This design was run with modified .lib files in place of the original ASAP7 PDK's. Gate delays, capacitances and power were changed (see the excerpt below), so these are not the results of the original ASAP7. The PDK's .lef, .gds and wire RC files are unchanged.

### src/rtl/sram_port_arbiter.sv
// sram_port_arbiter
//   Registered arbiter in front of the byte-wide sram controller. It has two
//   requesters: the host download path, which goes through a one-entry write
//   buffer, and the CPU bus, which uses a level-held strobe/ready handshake.
//   A buffered download write always beats the CPU. A cycle counter ends any
//   phase of mem_ready that hangs, and raises a sticky mem_err.
//
// Ports
//   clk_sys, reset             : clock, synchronous active-high reset
//   dl_active/dl_wr/dl_addr/dl_data : host download write port
//   dl_ce                      : host may issue dl_wr (buffer empty)
//   dl_overrun                 : sticky, a dl_wr arrived while buffer full
//   cpu_oe_n/cpu_we_n/cpu_addr/cpu_d : CPU access request, held until cpu_rdy
//   cpu_q/cpu_rdy              : CPU read data and completion
//   mem_addr/mem_din/mem_we/mem_rd : request to the sram controller
//   mem_dout/mem_ready         : response from the sram controller
//   mem_err                    : sticky timeout flag
module sram_port_arbiter #(
  parameter int AW      = 23,
  parameter int DW      = 8,
  parameter int TIMEOUT = 255
) (
  input  logic          clk_sys,
  input  logic          reset,
  input  logic          dl_active,
  input  logic          dl_wr,
  input  logic [AW-1:0] dl_addr,
  input  logic [DW-1:0] dl_data,
  output logic          dl_ce,
  output logic          dl_overrun,
  input  logic          cpu_oe_n,
  input  logic          cpu_we_n,
  input  logic [AW-1:0] cpu_addr,
  input  logic [DW-1:0] cpu_d,
  output logic [DW-1:0] cpu_q,
  output logic          cpu_rdy,
  output logic [AW-1:0] mem_addr,
  output logic [DW-1:0] mem_din,
  output logic          mem_we,
  output logic          mem_rd,
  input  logic [DW-1:0] mem_dout,
  input  logic          mem_ready,
  output logic          mem_err
);

  localparam logic [15:0] TO_LAST = 16'(TIMEOUT - 1);

  typedef enum logic [1:0] {IDLE, ACK, DONE} state_t;

  state_t        state, state_nxt;
  logic [15:0]   cnt;

  logic          buf_full;
  logic [AW-1:0] buf_addr;
  logic [DW-1:0] buf_data;

  logic          served;
  logic          own_cpu;
  logic          dir_rd;
  logic          dl_active_q;

  logic          cpu_req, cpu_wr, dl_pend, drain;
  logic          grant_dl, grant_cpu, issue;
  logic          ack_tmo, done_ok, done_tmo, finish, tmo;

  assign cpu_req = (~cpu_oe_n | ~cpu_we_n) & ~served;
  // When both strobes are low, the access is a write.
  assign cpu_wr  = ~cpu_we_n;
  // An incoming dl_wr counts as pending in the same cycle. This lets an idle
  // port issue it on the edge that also captures it into the buffer.
  assign dl_pend = buf_full | dl_wr;
  // The buffered write is on the bus this cycle, so its slot frees on this edge.
  assign drain   = mem_we & ~own_cpu;

  assign dl_ce   = ~buf_full;
  assign cpu_rdy = served;

  // ---- FSM state register ----
  always_ff @(posedge clk_sys) begin
    if (reset) state <= IDLE;
    else       state <= state_nxt;
  end

  // ---- FSM next state ----
  always_comb begin
    state_nxt = state;
    case (state)
      IDLE: if (issue) state_nxt = ACK;
      ACK: begin
        if (!mem_ready)   state_nxt = DONE;
        else if (ack_tmo) state_nxt = IDLE;
      end
      DONE: if (done_ok || done_tmo) state_nxt = IDLE;
      default: state_nxt = IDLE;
    endcase
  end

  // ---- FSM output decode ----
  always_comb begin
    grant_dl  = 1'b0;
    grant_cpu = 1'b0;
    ack_tmo   = 1'b0;
    done_ok   = 1'b0;
    done_tmo  = 1'b0;
    case (state)
      IDLE: begin
        grant_dl  = mem_ready & dl_pend;
        grant_cpu = mem_ready & ~dl_pend & cpu_req & ~dl_active;
      end
      ACK:  ack_tmo = mem_ready & (cnt == TO_LAST);
      DONE: begin
        done_ok  = mem_ready;
        done_tmo = ~mem_ready & (cnt == TO_LAST);
      end
      default: ;
    endcase
    issue  = grant_dl | grant_cpu;
    tmo    = ack_tmo | done_tmo;
    finish = done_ok | tmo;
  end

  // ---- phase timeout counter ----
  // The counter restarts on every state change, so ACK and DONE each get the
  // full TIMEOUT budget.
  always_ff @(posedge clk_sys) begin
    if (reset || state == IDLE || state_nxt != state) cnt <= '0;
    else                                              cnt <= cnt + 16'd1;
  end

  // ---- download buffer control ----
  always_ff @(posedge clk_sys) begin
    if (reset) begin
      buf_full    <= 1'b0;
      dl_overrun  <= 1'b0;
      dl_active_q <= 1'b0;
    end else begin
      dl_active_q <= dl_active;
      if (dl_wr && (!buf_full || drain)) buf_full <= 1'b1;
      else if (drain)                    buf_full <= 1'b0;
      if (dl_active && !dl_active_q)     dl_overrun <= 1'b0;
      if (dl_wr && buf_full && !drain)   dl_overrun <= 1'b1;
    end
  end

  // ---- download buffer data ----
  always_ff @(posedge clk_sys) begin
    if (dl_wr && (!buf_full || drain)) begin
      buf_addr <= dl_addr;
      buf_data <= dl_data;
    end
  end

  // ---- issue register ----
  always_ff @(posedge clk_sys) begin
    if (reset) begin
      mem_we   <= 1'b0;
      mem_rd   <= 1'b0;
      mem_addr <= '0;
      mem_din  <= '0;
      own_cpu  <= 1'b0;
      dir_rd   <= 1'b0;
    end else begin
      mem_we <= grant_dl | (grant_cpu & cpu_wr);
      mem_rd <= grant_cpu & ~cpu_wr;
      if (grant_dl) begin
        mem_addr <= buf_full ? buf_addr : dl_addr;
        mem_din  <= buf_full ? buf_data : dl_data;
        own_cpu  <= 1'b0;
        dir_rd   <= 1'b0;
      end else if (grant_cpu) begin
        mem_addr <= cpu_addr;
        mem_din  <= cpu_d;
        own_cpu  <= 1'b1;
        dir_rd   <= ~cpu_wr;
      end
    end
  end

  // ---- completion / CPU handshake ----
  always_ff @(posedge clk_sys) begin
    if (reset) begin
      served  <= 1'b0;
      cpu_q   <= '0;
      mem_err <= 1'b0;
    end else begin
      if (finish && own_cpu)          served <= 1'b1;
      else if (cpu_oe_n && cpu_we_n)  served <= 1'b0;
      if (finish && own_cpu && dir_rd) cpu_q <= mem_dout;
      if (tmo)                         mem_err <= 1'b1;
    end
  end

endmodule

### config.mk
export PLATFORM = asap7
export DESIGN_NAME = sram_port_arbiter
export DESIGN_NICKNAME = d
export VERILOG_FILES = /design/src/rtl/sram_port_arbiter.sv
export SDC_FILE = /design/constraint.sdc
export NUM_CORES = 1
export LEC_CHECK = 0
export ABC_AREA = 0
export BC_NLDM_LIB_FILES = /design/modified/asap7sc7p5t_AO_RVT_FF_nldm_211120.lib /design/modified/asap7sc7p5t_INVBUF_RVT_FF_nldm_220122.lib /design/modified/asap7sc7p5t_OA_RVT_FF_nldm_211120.lib /design/modified/asap7sc7p5t_SIMPLE_RVT_FF_nldm_211120.lib /design/modified/asap7sc7p5t_SEQ_RVT_FF_nldm_220123.lib
export BUFFER_PORTS_ARGS = -buffer_cell BUFx2_ASAP7_75t_R
export CAP_MARGIN = 15
export CORE_MARGIN = 0.75
export CORE_UTILIZATION = 35
export CORNER = BC
export DETAILED_ROUTE_END_ITERATION = 16
export SYNTH_ARGS = -nofsm -noshare
export SYNTH_HDL_FRONTEND = slang
export SYNTH_SLANG_ARGS = --single-unit
### constraint.sdc
# times in ps, capacitances in fF
create_clock -name clk_sys -period 830 [get_ports clk_sys]
set_clock_uncertainty 15 [all_clocks]
set_input_delay 124.5 -clock clk_sys [delete_from_list [all_inputs] [get_ports clk_sys]]
set_output_delay 124.5 -clock clk_sys [all_outputs]
set_load 2 [all_outputs]
### asap7_excerpts/config.mk
# Excerpt of asap7/config.mk
# The design's config.mk overrides what is set with ?=.
export DONT_USE_CELLS          = *x1p*_ASAP7* *xp*_ASAP7*
export DONT_USE_CELLS          += SDF* ICG*
export MIN_ROUTING_LAYER       ?= M2
export MIN_CLK_ROUTING_LAYER   ?= M4
export MAX_ROUTING_LAYER       ?= M7
### asap7_excerpts/tech.lef
# Excerpt of asap7/lef/asap7_tech_1x_201209.lef
LAYER M1
  TYPE ROUTING ;
  DIRECTION VERTICAL ;
  PITCH 0.036 ;
  WIDTH 0.018 ;
END M1
LAYER M2
  TYPE ROUTING ;
  DIRECTION HORIZONTAL ;
  WIDTH 0.018 ;
  PITCH 0.045 0.036 ;
END M2
LAYER M3
  TYPE ROUTING ;
  DIRECTION VERTICAL ;
  PITCH 0.036 ;
  WIDTH 0.018 ;
END M3
LAYER M4
  TYPE ROUTING ;
  DIRECTION HORIZONTAL ;
  PITCH 0.048 ;
  WIDTH 0.024 ;
END M4
LAYER M5
  TYPE ROUTING ;
  DIRECTION VERTICAL ;
  PITCH 0.048 ;
  WIDTH 0.024 ;
END M5
LAYER M6
  TYPE ROUTING ;
  DIRECTION HORIZONTAL ;
  PITCH 0.064 ;
  WIDTH 0.032 ;
END M6
LAYER M7
  TYPE ROUTING ;
  DIRECTION VERTICAL ;
  PITCH 0.064 ;
  WIDTH 0.032 ;
  TYPE ROUTING ;
  DIRECTION VERTICAL ;
END M7
# Excerpt of asap7/lef/asap7sc7p5t_28_R_1x_220121a.lef
SITE asap7sc7p5t
  CLASS CORE ;
  SIZE 0.054 BY 0.270 ;
END asap7sc7p5t
### asap7_excerpts/setRC.tcl
# Excerpt of asap7/setRC.tcl
# Resistance in kohm and capacitance in fF, per um of wire. Final timing uses extracted values instead.
set_layer_rc -layer M2 -resistance 4.62311E-02 -capacitance 1.84542E-01
set_layer_rc -layer M3 -resistance 3.63251E-02 -capacitance 1.53955E-01
set_layer_rc -layer M4 -resistance 2.03083E-02 -capacitance 1.89434E-01
set_layer_rc -layer M5 -resistance 1.93005E-02 -capacitance 1.71593E-01
set_layer_rc -layer M6 -resistance 1.18619E-02 -capacitance 1.76146E-01
set_layer_rc -layer M7 -resistance 1.25311E-02 -capacitance 1.47030E-01
set_wire_rc -signal -resistance 3.23151E-02 -capacitance 1.73323E-01
set_wire_rc -clock -resistance 5.13971E-02 -capacitance 1.44549E-01
### asap7_excerpts/modified/cells.lib
/* modified .lib (not the original values) */
/* Excerpt of the modified library that the flow read. It holds, for a selection of cell families,
   the type with the most instances after synthesis of run 1. Some cells of the worst setup path
   after synthesis of run 1 are included. Delay tables are given for some arcs of that path, cut to
   the rows and columns near its slews and loads. The other tables are samples, cut to their first
   index points. All files have the units and conditions of the first. Other cells, attributes and
   tables are omitted. */
/* /design/modified/asap7sc7p5t_AO_RVT_FF_nldm_211120.lib (modified) */
library (asap7sc7p5t_AO_RVT_FF_nldm_211120) {
  delay_model : table_lookup;
  capacitive_load_unit (1,ff);
  leakage_power_unit : "1pW";
  time_unit : "1ps";
  voltage_unit : "1V";
  input_threshold_pct_fall : 50;
  input_threshold_pct_rise : 50;
  nom_voltage : 0.77;
  output_threshold_pct_fall : 50;
  output_threshold_pct_rise : 50;
  slew_lower_threshold_pct_fall : 10;
  slew_lower_threshold_pct_rise : 10;
  slew_upper_threshold_pct_fall : 90;
  slew_upper_threshold_pct_rise : 90;
  lu_table_template (delay_template_7x7_x1) {
    variable_1 : input_net_transition;
    variable_2 : total_output_net_capacitance;
  }
  cell (AO21x1_ASAP7_75t_R) {
    area : 0.08748;
    leakage_power () {
      value : 143.526;
    }
    pin (Y) {
      direction : output;
      function : "(A1 * A2) + (B)";
      timing () {
        related_pin : "A1";
        timing_sense : positive_unate;
        timing_type : combinational;
        cell_rise (delay_template_7x7_x1) {
          index_1 ("5, 10, 20");
          index_2 ("0.72, 1.44, 2.88");
          values ( \
            "12.4286, 14.7214, 18.8281", \
            "13.3135, 15.6101, 19.7114", \
            "14.7787, 17.1173, 21.2622" \
          );
        }
      }
    }
    pin (A1) {
      direction : input;
      capacitance : 0.589008;
    }
    pin (A2) {
      direction : input;
      capacitance : 0.602464;
    }
    pin (B) {
      direction : input;
      capacitance : 0.60274;
    }
  }
}
/* /design/modified/asap7sc7p5t_INVBUF_RVT_FF_nldm_220122.lib (modified) */
library (asap7sc7p5t_INVBUF_RVT_FF_nldm_211120) {
  lu_table_template (delay_template_7x7_x1) {
    variable_1 : input_net_transition;
    variable_2 : total_output_net_capacitance;
  }
  cell (BUFx2_ASAP7_75t_R) {
    area : 0.0729;
    leakage_power () {
      value : 187.004;
    }
    pin (Y) {
      direction : output;
      function : "A";
    }
    pin (A) {
      direction : input;
      capacitance : 0.450093;
    }
  }
  cell (BUFx3_ASAP7_75t_R) {
    area : 0.08748;
    pin (Y) {
      direction : output;
      function : "A";
      timing () {
        related_pin : "A";
        timing_sense : positive_unate;
        timing_type : combinational;
        cell_fall (delay_template_7x7_x1) {
          index_1 ("10, 20");
          index_2 ("2.88, 5.76");
          values ( \
            "17.5569, 20.6459", \
            "21.0687, 24.1634" \
          );
        }
      }
    }
    pin (A) {
      direction : input;
      capacitance : 0.54094;
    }
  }
  cell (INVx1_ASAP7_75t_R) {
    area : 0.04374;
    leakage_power () {
      value : 38.4871;
    }
    pin (Y) {
      direction : output;
      function : "!A";
      timing () {
        related_pin : "A";
        timing_sense : negative_unate;
        timing_type : combinational;
        cell_rise (delay_template_7x7_x1) {
          index_1 ("5, 10");
          index_2 ("0.72, 1.44");
          values ( \
            "4.94214, 6.82132", \
            "6.34855, 8.42151" \
          );
        }
      }
    }
    pin (A) {
      direction : input;
      capacitance : 0.587996;
    }
  }
}
/* /design/modified/asap7sc7p5t_OA_RVT_FF_nldm_211120.lib (modified) */
library (asap7sc7p5t_OA_RVT_FF_nldm_211120) {
  lu_table_template (delay_template_7x7_x1) {
    variable_1 : input_net_transition;
    variable_2 : total_output_net_capacitance;
  }
  power_lut_template (power_template_7x7_x1) {
    variable_1 : input_transition_time;
    variable_2 : total_output_net_capacitance;
  }
  cell (OA211x2_ASAP7_75t_R) {
    area : 0.11664;
    leakage_power () {
      value : 182.384;
    }
    pin (Y) {
      direction : output;
      function : "(A1 * B * C) + (A2 * B * C)";
      timing () {
        related_pin : "A1";
        timing_sense : positive_unate;
        timing_type : combinational;
        cell_rise (delay_template_7x7_x1) {
          index_1 ("5, 10, 20");
          index_2 ("1.44, 2.88");
          values ( \
            "20.9077, 24.023", \
            "22.441, 25.4529", \
            "25.3931, 28.4781" \
          );
        }
      }
      internal_power () {
        related_pin : "C";
        when : "(!A1 * A2 * B)";
        rise_power (power_template_7x7_x1) {
          index_1 ("5, 10, 20");
          index_2 ("1.44, 2.88, 5.76");
          values ( \
            "0.270896, 0.277977, 0.288877", \
            "0.268383, 0.275225, 0.286219", \
            "0.265265, 0.271046, 0.274417" \
          );
        }
      }
    }
    pin (A1) {
      direction : input;
      capacitance : 0.476226;
    }
    pin (A2) {
      direction : input;
      capacitance : 0.501969;
    }
    pin (B) {
      direction : input;
      capacitance : 0.384575;
    }
    pin (C) {
      direction : input;
      capacitance : 0.39359;
    }
  }
}
/* /design/modified/asap7sc7p5t_SIMPLE_RVT_FF_nldm_211120.lib (modified) */
library (asap7sc7p5t_SIMPLE_RVT_FF_nldm_250407) {
  lu_table_template (delay_template_7x7) {
    variable_1 : input_net_transition;
    variable_2 : total_output_net_capacitance;
  }
  power_lut_template (power_template_7x7) {
    variable_1 : input_transition_time;
    variable_2 : total_output_net_capacitance;
  }
  cell (AND2x4_ASAP7_75t_R) {
    area : 0.1458;
    pin (Y) {
      direction : output;
      function : "(A * B)";
      timing () {
        related_pin : "B";
        timing_sense : positive_unate;
        timing_type : combinational;
        cell_rise (delay_template_7x7) {
          index_1 ("10, 20");
          index_2 ("2.88, 5.76, 11.52");
          values ( \
            "22.6392, 26.2777, 32.5784", \
            "26.4034, 30.0633, 36.362" \
          );
        }
      }
    }
    pin (A) {
      direction : input;
      capacitance : 0.767237;
    }
    pin (B) {
      direction : input;
      capacitance : 0.739364;
    }
  }
  cell (AND3x1_ASAP7_75t_R) {
    area : 0.08748;
    cell_leakage_power : 82.5373;
    leakage_power () {
      value : 82.5373;
    }
    pin (Y) {
      direction : output;
      function : "(A * B * C)";
    }
    pin (A) {
      direction : input;
      capacitance : 0.444259;
    }
    pin (B) {
      direction : input;
      capacitance : 0.416464;
    }
    pin (C) {
      direction : input;
      capacitance : 0.438884;
    }
  }
  cell (NAND2x1_ASAP7_75t_R) {
    area : 0.08748;
    cell_leakage_power : 151.157;
    leakage_power () {
      value : 151.157;
    }
    pin (Y) {
      direction : output;
      function : "(!A) + (!B)";
      timing () {
        related_pin : "A";
        timing_sense : negative_unate;
        timing_type : combinational;
        cell_rise (delay_template_7x7) {
          index_1 ("5, 10, 20");
          index_2 ("0.72, 1.44");
          values ( \
            "7.21209, 9.0742", \
            "8.7364, 10.6096", \
            "11.4337, 13.6625" \
          );
        }
      }
      internal_power () {
        related_pin : "B";
        rise_power (power_template_7x7) {
          index_1 ("5, 10");
          index_2 ("0.72, 1.44, 2.88");
          values ( \
            "0.31856, 0.348289, 0.375491", \
            "0.290546, 0.316339, 0.34634" \
          );
        }
      }
    }
    pin (A) {
      direction : input;
      capacitance : 0.863184;
    }
    pin (B) {
      direction : input;
      capacitance : 0.86444;
    }
  }
  cell (NOR2x1_ASAP7_75t_R) {
    area : 0.08748;
    cell_leakage_power : 60.5522;
    leakage_power () {
      value : 60.5522;
    }
    pin (Y) {
      direction : output;
      function : "(!A * !B)";
      timing () {
        related_pin : "A";
        timing_sense : negative_unate;
        timing_type : combinational;
        cell_rise (delay_template_7x7) {
          index_1 ("5, 10, 20");
          index_2 ("0.72, 1.44");
          values ( \
            "6.45256, 8.24906", \
            "7.61158, 9.46542", \
            "9.10477, 11.3151" \
          );
        }
      }
    }
    pin (A) {
      direction : input;
      capacitance : 1.02407;
    }
    pin (B) {
      direction : input;
      capacitance : 1.03794;
    }
  }
  cell (OR3x1_ASAP7_75t_R) {
    area : 0.08748;
    cell_leakage_power : 157.991;
    leakage_power () {
      value : 157.991;
    }
    pin (Y) {
      direction : output;
      function : "(A) + (B) + (C)";
      timing () {
        related_pin : "B";
        timing_sense : positive_unate;
        timing_type : combinational;
        cell_fall (delay_template_7x7) {
          index_1 ("10, 20, 40");
          index_2 ("0.72, 1.44, 2.88");
          values ( \
            "35.4809, 39.957, 47.4", \
            "39.3309, 43.8034, 51.2622", \
            "45.4781, 50.0978, 57.8009" \
          );
        }
      }
    }
    pin (A) {
      direction : input;
      capacitance : 0.549104;
    }
    pin (B) {
      direction : input;
      capacitance : 0.515077;
    }
    pin (C) {
      direction : input;
      capacitance : 0.542865;
    }
  }
  cell (OR5x1_ASAP7_75t_R) {
    area : 0.11664;
    pin (Y) {
      direction : output;
      function : "(A) + (B) + (C) + (D) + (E)";
      timing () {
        related_pin : "C";
        timing_sense : positive_unate;
        timing_type : combinational;
        cell_fall (delay_template_7x7) {
          index_1 ("20, 40, 80");
          index_2 ("2.88, 5.76, 11.52");
          values ( \
            "71.3981, 86.2671, 112.056", \
            "77.274, 92.2049, 118.033", \
            "86.3501, 101.673, 127.967" \
          );
        }
      }
    }
    pin (A) {
      direction : input;
      capacitance : 0.476566;
    }
    pin (B) {
      direction : input;
      capacitance : 0.438882;
    }
    pin (C) {
      direction : input;
      capacitance : 0.437198;
    }
    pin (D) {
      direction : input;
      capacitance : 0.437539;
    }
    pin (E) {
      direction : input;
      capacitance : 0.471785;
    }
  }
  cell (XOR2x2_ASAP7_75t_R) {
    area : 0.16038;
    cell_leakage_power : 269.701;
    leakage_power () {
      value : 269.701;
    }
    pin (Y) {
      direction : output;
      function : "(A * !B) + (!A * B)";
      timing () {
        related_pin : "B";
        timing_sense : non_unate;
        timing_type : combinational;
        cell_rise (delay_template_7x7) {
          index_1 ("20, 40, 80");
          index_2 ("1.44, 2.88, 5.76");
          values ( \
            "46.7813, 51.1099, 58.4877", \
            "54.0888, 58.3981, 65.7664", \
            "64.7412, 69.0563, 76.4386" \
          );
        }
      }
    }
    pin (A) {
      direction : input;
      capacitance : 0.826536;
    }
    pin (B) {
      direction : input;
      capacitance : 0.897844;
    }
  }
}
/* /design/modified/asap7sc7p5t_SEQ_RVT_FF_nldm_220123.lib (modified) */
library (asap7sc7p5t_SEQ_RVT_FF_nldm_220123) {
  lu_table_template (delay_template_7x7) {
    variable_1 : input_net_transition;
    variable_2 : total_output_net_capacitance;
  }
  power_lut_template (passive_power_template_7x1) {
    variable_1 : input_transition_time;
  }
  cell (DFFHQNx1_ASAP7_75t_R) {
    area : 0.2916;
    leakage_power () {
      value : 220.019;
    }
    pin (QN) {
      direction : output;
      function : "IQN";
      timing () {
        related_pin : "CLK";
        timing_sense : non_unate;
        timing_type : rising_edge;
        cell_fall (delay_template_7x7) {
          index_1 ("5, 10, 20");
          index_2 ("2.88, 5.76");
          values ( \
            "49.4629, 60.0063", \
            "51.283, 61.8253", \
            "54.5078, 65.0535" \
          );
        }
      }
    }
    pin (CLK) {
      direction : input;
      capacitance : 0.391508;
      internal_power () {
        when : "(!D * !QN)";
        fall_power (passive_power_template_7x1) {
          index_1 ("5, 10, 20");
          values ( \
            "0.744537, 0.738527, 0.733178" \
          );
        }
      }
    }
    pin (D) {
      direction : input;
      capacitance : 0.466012;
    }
    ff (IQN,IQNN) {
      clocked_on : "CLK";
      next_state : "!D";
    }
  }
}
The following results are with the modified .lib, not the original.
Word-level counts from Yosys, hierarchy flattened
Cells that the tools add are included.

Flip-flop bits (word level): 97. Input bits: 77. Logic and storage cells: 87.

Add/subtract/negate cells: 1. Equality and inequality tests: 4. Mux-type cells: 22. Bitwise logic cells: 24. Reduce and logical (&&, ||, !) cells: 20.

Operator list (count): 2-to-1 mux 23 bit (3); 2-to-1 mux 8 bit (3); adder 16 x 1 -> 16 bit (second input constant) (1); equality test 16 x 8 -> 1 bit (second input constant) (1); 2-to-1 mux 1 bit (11); AND 1 bit (10); 2-to-1 mux 2 bit (4); NOT 1 bit (8); nonzero test 2 bit (4); logical AND 1 bit (7); OR 1 bit (6); one-hot mux 2 bit (3 select lines) (1); logical OR 1 bit (4); logical NOT 1 bit (3); equality test 2 x 1 -> 1 bit (second input constant) (1); equality test 2 bit (second input constant) (1); logical NOT 2 bit (1); inequality test 2 bit (1); OR reduction 2 bit (1).

Depth between registers and ports, before layout
Gate-level depths: netlist of run 1.

Depth after elaboration: 11. Depth in mapped cells: 8. Depth with buffers taken out: 5.

Worst setup path before layout of run 1
No wires, ideal clock.

Path kind: register to register. From: register cnt[2]. To: register cnt[15]. Arrival time: 316.4 ps. Data required time: 797.0 ps. Setup slack: 480.6 ps. Stages on the path, launching flop included: 7. Path buffers: 1. Period minus slack after synthesis: 349.4 ps. Cell sequence: DFFHQNx1 -> OR5x1 -> OR5x1 -> BUFx3 -> OR3x1 -> XOR2x2 -> AND2x4.

Cells in the longest elaborated chain, start to end: 8. Elaborated cells on any way between the ends: 13. Classes of those cells: add/sub (1); eq/ne (2); mux (6); bitwise (2); reduce/logical (2).

RTL lines: from (decl) (line 51) `logic [15:0] cnt;`; from (signal assigned) (line 127) `else cnt <= cnt + 16'd1;`; equality test 16 x 8 -> 1 bit (line 110, 113); AND 1 bit, on equally long branches (line 110, 113); 2-to-1 mux 1 bit (line 105) `case (state)`; 2-to-1 mux 2 bit / logical OR 1 bit (equally long branches) (line 91, 93); 2-to-1 mux 2 bit, on equally long branches (line 90, 93); one-hot mux 2 bit (3 select lines) (line 87) `case (state)`; inequality test 2 bit (line 126) `if (reset || state == IDLE || state_nxt != state) cnt <= '0;`; logical OR 1 bit (line 126).

Several ways; a longest one is shown, not always the timed one. A chain may end at the register's enable or synchronous reset.

Worst setup path in the final report of run 1
Ends and elaborated chain as after synthesis.

Cells and area after synthesis of run 1, for the excerpt's cell types
Cells by type: DFFHQNx1 (count 97, area 28.285 µm²); NAND2x1 (count 76, area 6.648 µm²); OA211x2 (count 74, area 8.631 µm²); AO21x1 (count 68, area 5.949 µm²); INVx1 (count 53, area 2.318 µm²); BUFx2 (count 47, area 3.426 µm²); NOR2x1 (count 38, area 3.324 µm²); AND3x1 (count 21, area 1.837 µm²); OR3x1 (count 14, area 1.225 µm²); XOR2x2 (count 2, area 0.321 µm²); OR5x1 (count 2, area 0.233 µm²); BUFx3 (count 2, area 0.175 µm²); AND2x4 (count 1, area 0.146 µm²); types not in the excerpt (9) (count 34, area 3.455 µm²); all cells (count 529, area 65.974 µm²).

Slew, load and delay along the worst setup path after synthesis of run 1
No wires, ideal clock.

Path kind: register to register. Clock arrival at the launching flip-flop: 0.0 ps.

Arc by arc: DFFHQNx1 (pins CLK->QN, edges rise->fall, input transition 0.0 ps, load 3.22 fF, cell delay 48.9 ps); OR5x1 (pins C->Y, edges fall->fall, input transition 31.3 ps, load 3.31 fF, cell delay 77.0 ps); OR5x1 (pins E->Y, edges fall->fall, input transition 43.6 ps, load 0.54 fF, cell delay 62.4 ps); BUFx3 (pins A->Y, edges fall->fall, input transition 18.6 ps, load 4.90 fF, cell delay 22.7 ps); OR3x1 (pins B->Y, edges fall->fall, input transition 13.3 ps, load 1.30 fF, cell delay 40.3 ps); XOR2x2 (pins B->Y, edges fall->rise, input transition 20.5 ps, load 0.74 fF, cell delay 44.9 ps); AND2x4 (pins B->Y, edges rise->rise, input transition 11.7 ps, load 0.47 fF, cell delay 20.2 ps).

Arrival time: 316.4 ps. Data required time: 797.0 ps. Setup slack: 480.6 ps.

The following results are with the modified .lib, not the original.
==> out/qor.csv, run 1 <==
stage,metric,value,unit
run_status,run_status,"complete, no violations",
timing,final.setup.tns,0,ps
routing,wl_m4,105,um
clock_tree,cts_inserted_buffers,9,
synth,yosysSeqAreaShare,42.9,%
synth,synthTopCellsByArea,"DFFHQNx1 (43%), OA211x2 (13%), NAND2x1 (10%)",
setup_path,endpoint_kind,register,
global_routing,grt_overflow,0,
routing,via_per_inst,6.63,
floorplan,ios,122,
timing,post-route-min-period,379,ps
floorplan,start_util,35.6,%
power,p_leak,0.0791,uW
routing,antenna_left,0,
cells_and_area,drive_gt1_share,38.3,%
clock_tree,ctsResizeCount,0,
clock_tree,cts_root_buf,BUFx4,
clock_tree,clock_sinks,97,
power,power_density,5380,mW/mm2
global_routing,grt_max_degree,65,
setup_path,cp.required,861,ps
timing,slew_viol_final,0,
synth,ys.flop_type,DFFHQNx1,
placed_design,gp_congestion,0.555,
routing,drc,0,
synth,synth_cells,529,
synth,ys_warn_count,1,
synth,syn_area,66.0,um2
cells_and_area,diodes,0,
floorplan,die_h,15.2,um
clock_tree,cts_max_path_buffers,2,
routing,drt-initial-drc-count,100,
worst_hold_path,hp-class,register to register,
cells_and_area,area_delta_synth_final,15.9,%
routing,wl_m2,540,um
routing,finalWirelength,1350,um
timing,max_slew_margin,38.1,%
timing,fmax,2640,MHz
routing,vias,4781,
floorplan,dieWidth,15.2,um
floorplan,coreArea,185,um2
synth,synth.top_cell.area_share,42.9,%
setup_path,r2r_slack,451,ps
clock_tree,clock_latency,53,ps
floorplan,core.rowCount,50,
global_routing,grt_pass1_wl,2150,um
setup_path,crit_type,register to register,
placed_design,numPortBuffers,121,
clock_tree,htree_levels,3,
synth,ys_types,22,
synth,postSynthAreaPerCell,0.125,um2
placed_design,dpl.cell_count,705,
placed_design,place_hpwl,916,um
timing,rsz0062_at_grt,false,
setup_path,arrival,410,ps
synth,synth_seq_cells,97,
clock_tree,postCtsSetupBuffers,0,
global_routing,grt_pass1_vias,4742,
cells_and_area,stdcell_count,721,
setup_path,startpoint_type,register,
routing,m3_length,620,um
job,max_cap_violations,0,
routing,first_pass_iters,4,
timing,tightest_slew,198,ps
synth,yosysTopAreaCell,DFFHQNx1,
synth,ys_async_sr_fraction,0,%
timing,timing.final.crit_share,45.7,%
timing,setup-violations-final,0,
floorplan,die-area,232,um2
cells_and_area,layout.nets,693,
clock_tree,clk_transition_reported_paths,21,ps
global_routing,grt.total_usage,7.28,%
power,ir_worst_vdd,1.09,mV
synth,synth_nets,606,
timing,hold_viol_final,0,
routing,wl_per_cell,1.87,um
clock_tree,cts_tree,done,
clock_tree,holdBufCountCts,0,
setup_path,crit_fanout,8,
[cells in the final DEF, fill, tap and decap left out, drive strengths merged]
master	synthesis	routed
XOR2	2	2
NOR2	38	38
OR2	5	5
OR5	2	2
AO21	68	68
OR4	3	3
DFFHQN	97	97
BUF	49	138
AOI21	3	3
NAND3	1	1
OA211	74	74
OAI21	2	2
NAND2	76	76
AND3	21	21
INV	53	56
OA21	5	5
AND4	4	4
AOI211	1	1
AND2	11	11
OR3	14	14
[critical path, stage by stage, from the launching register on]
cell and delay [ps]:
DFFHQNx1 57, OR5x1 81, OR5x1 95, OR3x1 57, XOR2x2 46, AND2x4 20
[per-layer routing]
metal,track usage [%],vias up,share of wire (%)
M6,0,0,0
M3,14.1,255,46
M7,0,-,0
M4,2.21,91,7.8
M1,-,1946,-
M5,3.41,0,5.9
M2,16.0,2489,40
[path summary, 6_finish.rpt]
| path | endpoint | cells after the start | start |
|---|---|---|---|
| worst max-delay path | cnt[15]$_SDFF_PP0_ | 5 | cnt[2]$_SDFF_PP0_ |
| worst min-delay path | mem_err$_SDFFE_PP0P_ | 2 | mem_err$_SDFFE_PP0P_ |
| worst max register to register | cnt[15]$_SDFF_PP0_ | 5 | cnt[2]$_SDFF_PP0_ |
| worst min register to register | mem_err$_SDFFE_PP0P_ | 2 | mem_err$_SDFFE_PP0P_ |
[layout make-up]
class,instances,area [um2]
clock inverters,3,0.219
clock buffers,13,1.66
repair buffers,125,9.29
flip-flops and latches,97,28.3
fillers,939,109
well taps,100,2.92
multi-input cells,330,31.8
inverters,53,2.32
[power breakdown]
group / switching [uW] / internal [uW]
registers: 10.7 / 200
clock network: 49.6 / 62.2
logic: 35.7 / 52.6
total: 96.0 / 315
[state kept, by name, indices dropped and copies added, names as in the netlist]
register	count
buf_addr	23
buf_data	8
buf_full	1
cnt	16
cpu_q	8
cpu_rdy	1
dir_rd	1
dl_active_q	1
dl_overrun	1
mem_addr	23
mem_din	8
mem_err	1
mem_rd	1
mem_we	1
own_cpu	1
state	2
[stage by stage]
stage	util [%]	area (um2)	hold slack [ps]	setup WS [ps]	total power, uW
after global placement	40.2	74.4	36.3	444	304
after floorplan	-	66.0	37.2	481	282
after global routing	41.3	76.5	38.5	445	424
after detailed placement	40.3	74.6	35.4	442	306
final	41.3	76.5	37.1	451	411
after CTS	41.3	76.5	37.2	454	414
[kinds of logic after synthesis]
group,share of synthesized area (%)
flip-flops,42.9
AO/OA/AOI/OAI,24.0
AND/OR/NAND/NOR,23.6
XOR/XNOR,0.486
buffers and inverters,8.97
[synthesized netlist by cell type (all sizes together) (3+ instances only)]
cell type and instances:
DFFHQN 97, NAND2 76, OA211 74, AO21 68, INV 53, BUF 49, NOR2 38, AND3 21
OR3 14, AND2 11, OA21 5, OR2 5, AND4 4, AOI21 3, OR4 3
No activity file was read; power rests on OpenSTA's default activity.
==> inputs of run 2 (changes only) <==
Clock period 830 ps to 315 ps, I/O delays scaled along.
The following results are with the modified .lib, not the original.
==> out/qor.csv, run 2 (synthesis gave the netlist of run 1 again) <==
stage,metric,value,unit,change
floorplan,core.rowCount,50,,unchanged
floorplan,ios,122,,unchanged
timing,slew_viol_final,0,,unchanged
timing,holdWs,3.29,ps,was 37.1 ps
timing,setup-violations-final,0,,unchanged
setup_path,endpoint_kind,register,,unchanged
routing,finalWirelength,1360,um,was 1350 um
run_status,run_status,"complete, no violations",,unchanged
cells_and_area,final_cell_mix,"BUFx2 (177), DFFHQNx1 (97), NAND2x1 (76)",,"was BUFx2 (122), DFFHQNx1 (97), NAND2x1 (76)"
clock_tree,ctsResizeCount,0,,unchanged
global_routing,grt_max_degree,63,,was 65
floorplan,dieWidth,15.2,um,unchanged
timing,timing.final.crit_share,97.1,%,was 45.7%
clock_tree,cts_max_path_buffers,2,,unchanged
routing,wl_m4,88,um,was 105 um
timing,post-route-min-period,306,ps,was 379 ps
global_routing,grt_pass1_vias,5014,,"was 4,742"
floorplan,die-area,232,um2,unchanged
floorplan,die_h,15.2,um,unchanged
worst_hold_path,hp-class,primary input to register,,was register to register
clock_tree,clock_sinks,97,,unchanged
cells_and_area,diodes,0,,unchanged
cells_and_area,n_fill_cell,969,,was 939
power,ir_worst_vdd,3.20,mV,was 1.09 mV
routing,first_pass_iters,3,,was 4
global_routing,grt.total_usage,7.30,%,was 7.28%
routing,drc,0,,unchanged
timing,max_slew_margin,71.1,%,was 38.1%
clock_tree,cts_inserted_buffers,9,,unchanged
timing,rsz0062_at_grt,false,,unchanged
cells_and_area,layout.nets,761,,was 693
power,p_leak,0.0874,uW,was 0.0791 uW
routing,m3_length,654,um,was 620 um
timing,final.setup.tns,0,ps,unchanged
placed_design,gp_congestion,0.525,,was 0.555
cells_and_area,reg_top3,"buf_addr: 23 flops, mem_addr: 23 flops, cnt: 16 flops",,unchanged
setup_path,r2r_slack,9,ps,was 451 ps
power,p_total,1080,uW,was 411 uW
clock_tree,clock_latency,53,ps,about the same
job,max_cap_violations,0,,unchanged
routing,wl_m2,557,um,was 540 um
setup_path,startpoint_type,register,,unchanged
cells_and_area,drive_gt1_share,44.4,%,was 38.3%
placed_design,numPortBuffers,121,,unchanged
floorplan,coreArea,185,um2,unchanged
routing,via_per_inst,6.48,,was 6.63
setup_path,crit_type,register to register,,unchanged
global_routing,grt_pass1_wl,2200,um,was 2150 um
cells_and_area,area_delta_synth_final,23.5,%,was 15.9%
placed_design,pre_cts_ws,7.49,ps,was 442 ps
clock_tree,clk_transition_reported_paths,21,ps,about the same
clock_tree,holdBufCountCts,47,,was 0
timing,setup_slack,9.16,ps,was 451 ps
setup_path,cp.required,344,ps,was 861 ps
clock_tree,htree_levels,3,,unchanged
timing,fmax,3270,MHz,was 2640 MHz
global_routing,grt_overflow,0,,unchanged
clock_tree,cts_tree,done,,unchanged
setup_path,crit_fanout,7,,was 8
routing,vias,5109,,"was 4,781"
routing,wl_per_cell,1.73,um,was 1.87 um
clock_tree,postCtsSetupBuffers,0,,unchanged
placed_design,place_hpwl,967,um,was 916 um
timing,hold_viol_final,0,,unchanged
routing,antenna_left,0,,unchanged
clock_tree,cts_root_buf,BUFx4,,unchanged
routing,drt-initial-drc-count,81,,was 100
timing,tightest_slew,92.5,ps,was 198 ps
cells_and_area,layout_commonest_cell,BUFx2,,unchanged
setup_path,arrival,335,ps,was 410 ps
power,power_density,13200,mW/mm2,was 5380 mW/mm2
floorplan,start_util,35.6,%,unchanged
run 2: metal layers:
layer,track usage (%),up-vias,part of all wire [%]
M7,0,-,0
M5,2.98,0,4.6
M1,-,2082,-
M4,2.14,88,6.5
M6,0,0,0
M3,14.4,245,48
M2,16.2,2694,41
run 2: final timing paths:
check | startpoint | endpoint | cells after the start
max reg2reg | cnt[3]$_SDFF_PP0_ | cnt[13]$_SDFF_PP0_ | 6
max | cnt[3]$_SDFF_PP0_ | cnt[13]$_SDFF_PP0_ | 6
min reg2reg | mem_err$_SDFFE_PP0P_ | mem_err$_SDFFE_PP0P_ | 2
min | dl_addr[1] | buf_addr[1]$_DFFE_PP_ | 3
run 2: report_power, final:
| part | switching (uW) | internal [uW] |
|---|---|---|
| clock network | 130 | 147 |
| logic | 96.8 | 149 |
| registers | 28.0 | 528 |
run 2: area by class of cell:
cell class | count | area [um2] | area share, %
inverter | 53 | 2.32 | 2.84
multi-input combinational | 330 | 31.8 | 39.0
clock buffer | 12 | 1.49 | 1.83
sequential | 97 | 28.3 | 34.7
clock inverter | 4 | 0.277 | 0.340
timing repair buffer | 193 | 14.4 | 17.7
tap | 100 | 2.92 | 3.58
run 2: critical path, cell delays in order (launching register included):
cell and delay (ps):
DFFHQNx1 46, OR5x1 62, OR5x1 64, BUFx3 25, OR4x1 53, NAND2x1 10
OA211x2 21
run 2: metrics by stage:
| step | instance area (um2) | utilization (%) | instances |
|---|---|---|---|
| global placement | 75.6 | 40.8 | 717 |
| global route | 81.5 | 44.0 | 789 |
| detailed placement | 75.7 | 40.9 | 718 |
| finish | 81.5 | 44.0 | 789 |
| CTS | 80.9 | 43.7 | 781 |
| floorplan | 66.0 | - | 529 |
==> inputs of run 3 (changes only) <==
Clock period 315 ps to 260 ps, I/O delays scaled along.
The following results are with the modified .lib, not the original.
==> out/qor.csv, run 3 (synthesis gave the netlist of run 1 again) <==
stage,metric,value,unit,change
setup_path,crit_type,register to register,,unchanged
routing,vias,5242,,"was 5,109"
global_routing,grt.total_usage,7.53,%,was 7.30%
clock_tree,cts_root_buf,BUFx4,,unchanged
setup_path,cp_slowest_stage_delay,63,ps,was 64 ps
cells_and_area,final-seq-area,28.3,um2,unchanged
placed_design,pre_cts_ws,-48.9,ps,was 7.49 ps
timing,setup_slack,-36.9,ps,was 9.16 ps
routing,first_pass_iters,3,,unchanged
floorplan,core.rowCount,50,,unchanged
clock_tree,clock_sinks,97,,unchanged
timing,tightest_slew,129,ps,was 92.5 ps
power,p_leak,0.0955,uW,was 0.0874 uW
routing,drt-initial-drc-count,80,,was 81
clock_tree,htree_levels,3,,unchanged
floorplan,die-area,232,um2,unchanged
global_routing,grt_max_degree,63,,unchanged
routing,wl_m2,557,um,unchanged
timing,slew_viol_final,0,,unchanged
floorplan,start_util,35.6,%,unchanged
clock_tree,cts_inserted_buffers,9,,unchanged
cells_and_area,drive_gt1_share,48.0,%,was 44.4%
setup_path,crit_path_frequent_cell,OR5x1,,unchanged
timing,holdWs,2.82,ps,was 3.29 ps
setup_path,endpoint_kind,register,,unchanged
worst_hold_path,hp-class,primary input to register,,unchanged
global_routing,grt_pass1_wl,2260,um,was 2200 um
setup_path,cp.required,290,ps,was 344 ps
global_routing,grt_pass1_vias,5122,,"was 5,014"
power,ir_worst_vdd,3.71,mV,was 3.20 mV
routing,drc,0,,unchanged
cells_and_area,utilization,46.1,%,was 44.0%
timing,post-route-min-period,297,ps,was 306 ps
placed_design,numPortBuffers,121,,unchanged
floorplan,coreArea,185,um2,unchanged
routing,finalWirelength,1390,um,was 1360 um
placed_design,dpl.cell_count,724,,was 718
cells_and_area,stdcell_count,836,,was 789
cells_and_area,reg_top3,"buf_addr: 23 flops, mem_addr: 23 flops, cnt: 16 flops",,unchanged
setup_path,r2r_slack,-37,ps,was 9 ps
timing,setup-violations-final,5,,was 0
timing,timing.final.crit_share,114,%,was 97.1%
job,max_cap_violations,0,,unchanged
timing,rsz0062_at_grt,true,,was false
clock_tree,clk_transition_reported_paths,21,ps,about the same
setup_path,startpoint_type,register,,unchanged
cells_and_area,area_delta_synth_final,29.3,%,was 23.5%
cells_and_area,layout.nets,808,,was 761
floorplan,die_h,15.2,um,unchanged
run_status,violations,setup timing,,
timing,fmax,3370,MHz,was 3270 MHz
setup_path,cp_slowest_cell,OR5x1,,unchanged
power,power_density,15600,mW/mm2,"was 13,200 mW/mm2"
setup_path,cp_top_family,simple AND/OR/NAND/NOR gates,,unchanged
routing,via_per_inst,6.27,,was 6.48
placed_design,gp_congestion,0.551,,was 0.525
clock_tree,cts_tree,done,,unchanged
setup_path,cp_cell_sequence,OR5x1 > OR5x1 > OR3x1 > XOR2x2 > AND2x4,,was OR5x1 > OR5x1 > BUFx3 > OR4x1 > NAND2x1 > OA211x2
cells_and_area,diodes,0,,unchanged
placed_design,place_hpwl,963,um,was 967 um
power,p_total,1330,uW,was 1080 uW
clock_tree,clock_latency,53,ps,about the same
setup_path,crit_fanout,2,,was 7
global_routing,grt_overflow,0,,unchanged
routing,m3_length,680,um,was 654 um
setup_path,path_buf_inv,0,,was 1
clock_tree,cts_max_path_buffers,2,,unchanged
routing,wl_per_cell,1.67,um,was 1.73 um
setup_path,arrival,327,ps,was 335 ps
run_status,run_status,"complete, but fails checks",,"was complete, no violations"
cells_and_area,layout_commonest_cell,BUFx2,,unchanged
timing,max_slew_margin,59.8,%,was 71.1%
floorplan,ios,122,,unchanged
routing,wl_m4,103,um,was 88 um
floorplan,dieWidth,15.2,um,unchanged
timing,hold_viol_final,0,,unchanged
cells_and_area,multi_input_area,31.8,um2,unchanged
cells_and_area,final_cell_mix,"BUFx2 (214), DFFHQNx1 (97), NAND2x1 (76)",,"was BUFx2 (177), DFFHQNx1 (97), NAND2x1 (76)"
routing,antenna_left,0,,unchanged
cells_and_area,n_fill_cell,998,,was 969
## run 3: metal layers
metal,part of all wire (%),vias up,track usage [%]
M7,0,-,0
M6,0,0,0
M5,3.6,0,2.71
M4,7.4,89,2.29
M3,49,228,15.3
M2,40,2749,16.4
M1,-,2176,-
## run 3: stage by stage
stage,instance area [um2],setup TNS (ps)
finish,85.3,-117
global route,85.3,-167
CTS,84.0,-106
detailed placement,76.4,-183
global placement,76.4,-168
floorplan,66.0,-419
## run 3: area by class of cell
class                   instances  area share (%)
flip-flops and latches         97            33.1
repair buffers                240            21.4
well taps                     100            3.42
inverters                      53            2.72
clock inverters                 3           0.273
multi-input cells             330            37.2
clock buffers                  13            1.83
## run 3: path summary, 6_finish.rpt
| check | startpoint | cells after the start | end |
|---|---|---|---|
| max | cnt[2]$_SDFF_PP0_ | 5 | cnt[15]$_SDFF_PP0_ |
| min | cpu_addr[2] | 3 | mem_addr[2]$_SDFFE_PP0P_ |
| max reg2reg | cnt[2]$_SDFF_PP0_ | 5 | cnt[15]$_SDFF_PP0_ |
| min reg2reg | mem_err$_SDFFE_PP0P_ | 2 | mem_err$_SDFFE_PP0P_ |
## run 3: tightest hold or removal path: cells and delay by family
kind	cells	cell delay (ps)
buf+inv	1	12
compound gates	2	36
## run 3: power by group
| part | switching, uW | internal (uW) | total (uW) |
|---|---|---|---|
| registers | 33.8 | 639 | 673 |
| clock network | 160 | 184 | 344 |
| logic | 120 | 193 | 313 |
| total | 314 | 1020 | 1330 |
## run 3: timing repair
action	CTS	global route
pin swaps	7	6
setup endpoints to repair	6	7
setup buffers	4	1
endpoints found under the hold margin	46	15
gates resized for setup	0	3
hold buffers	76	15
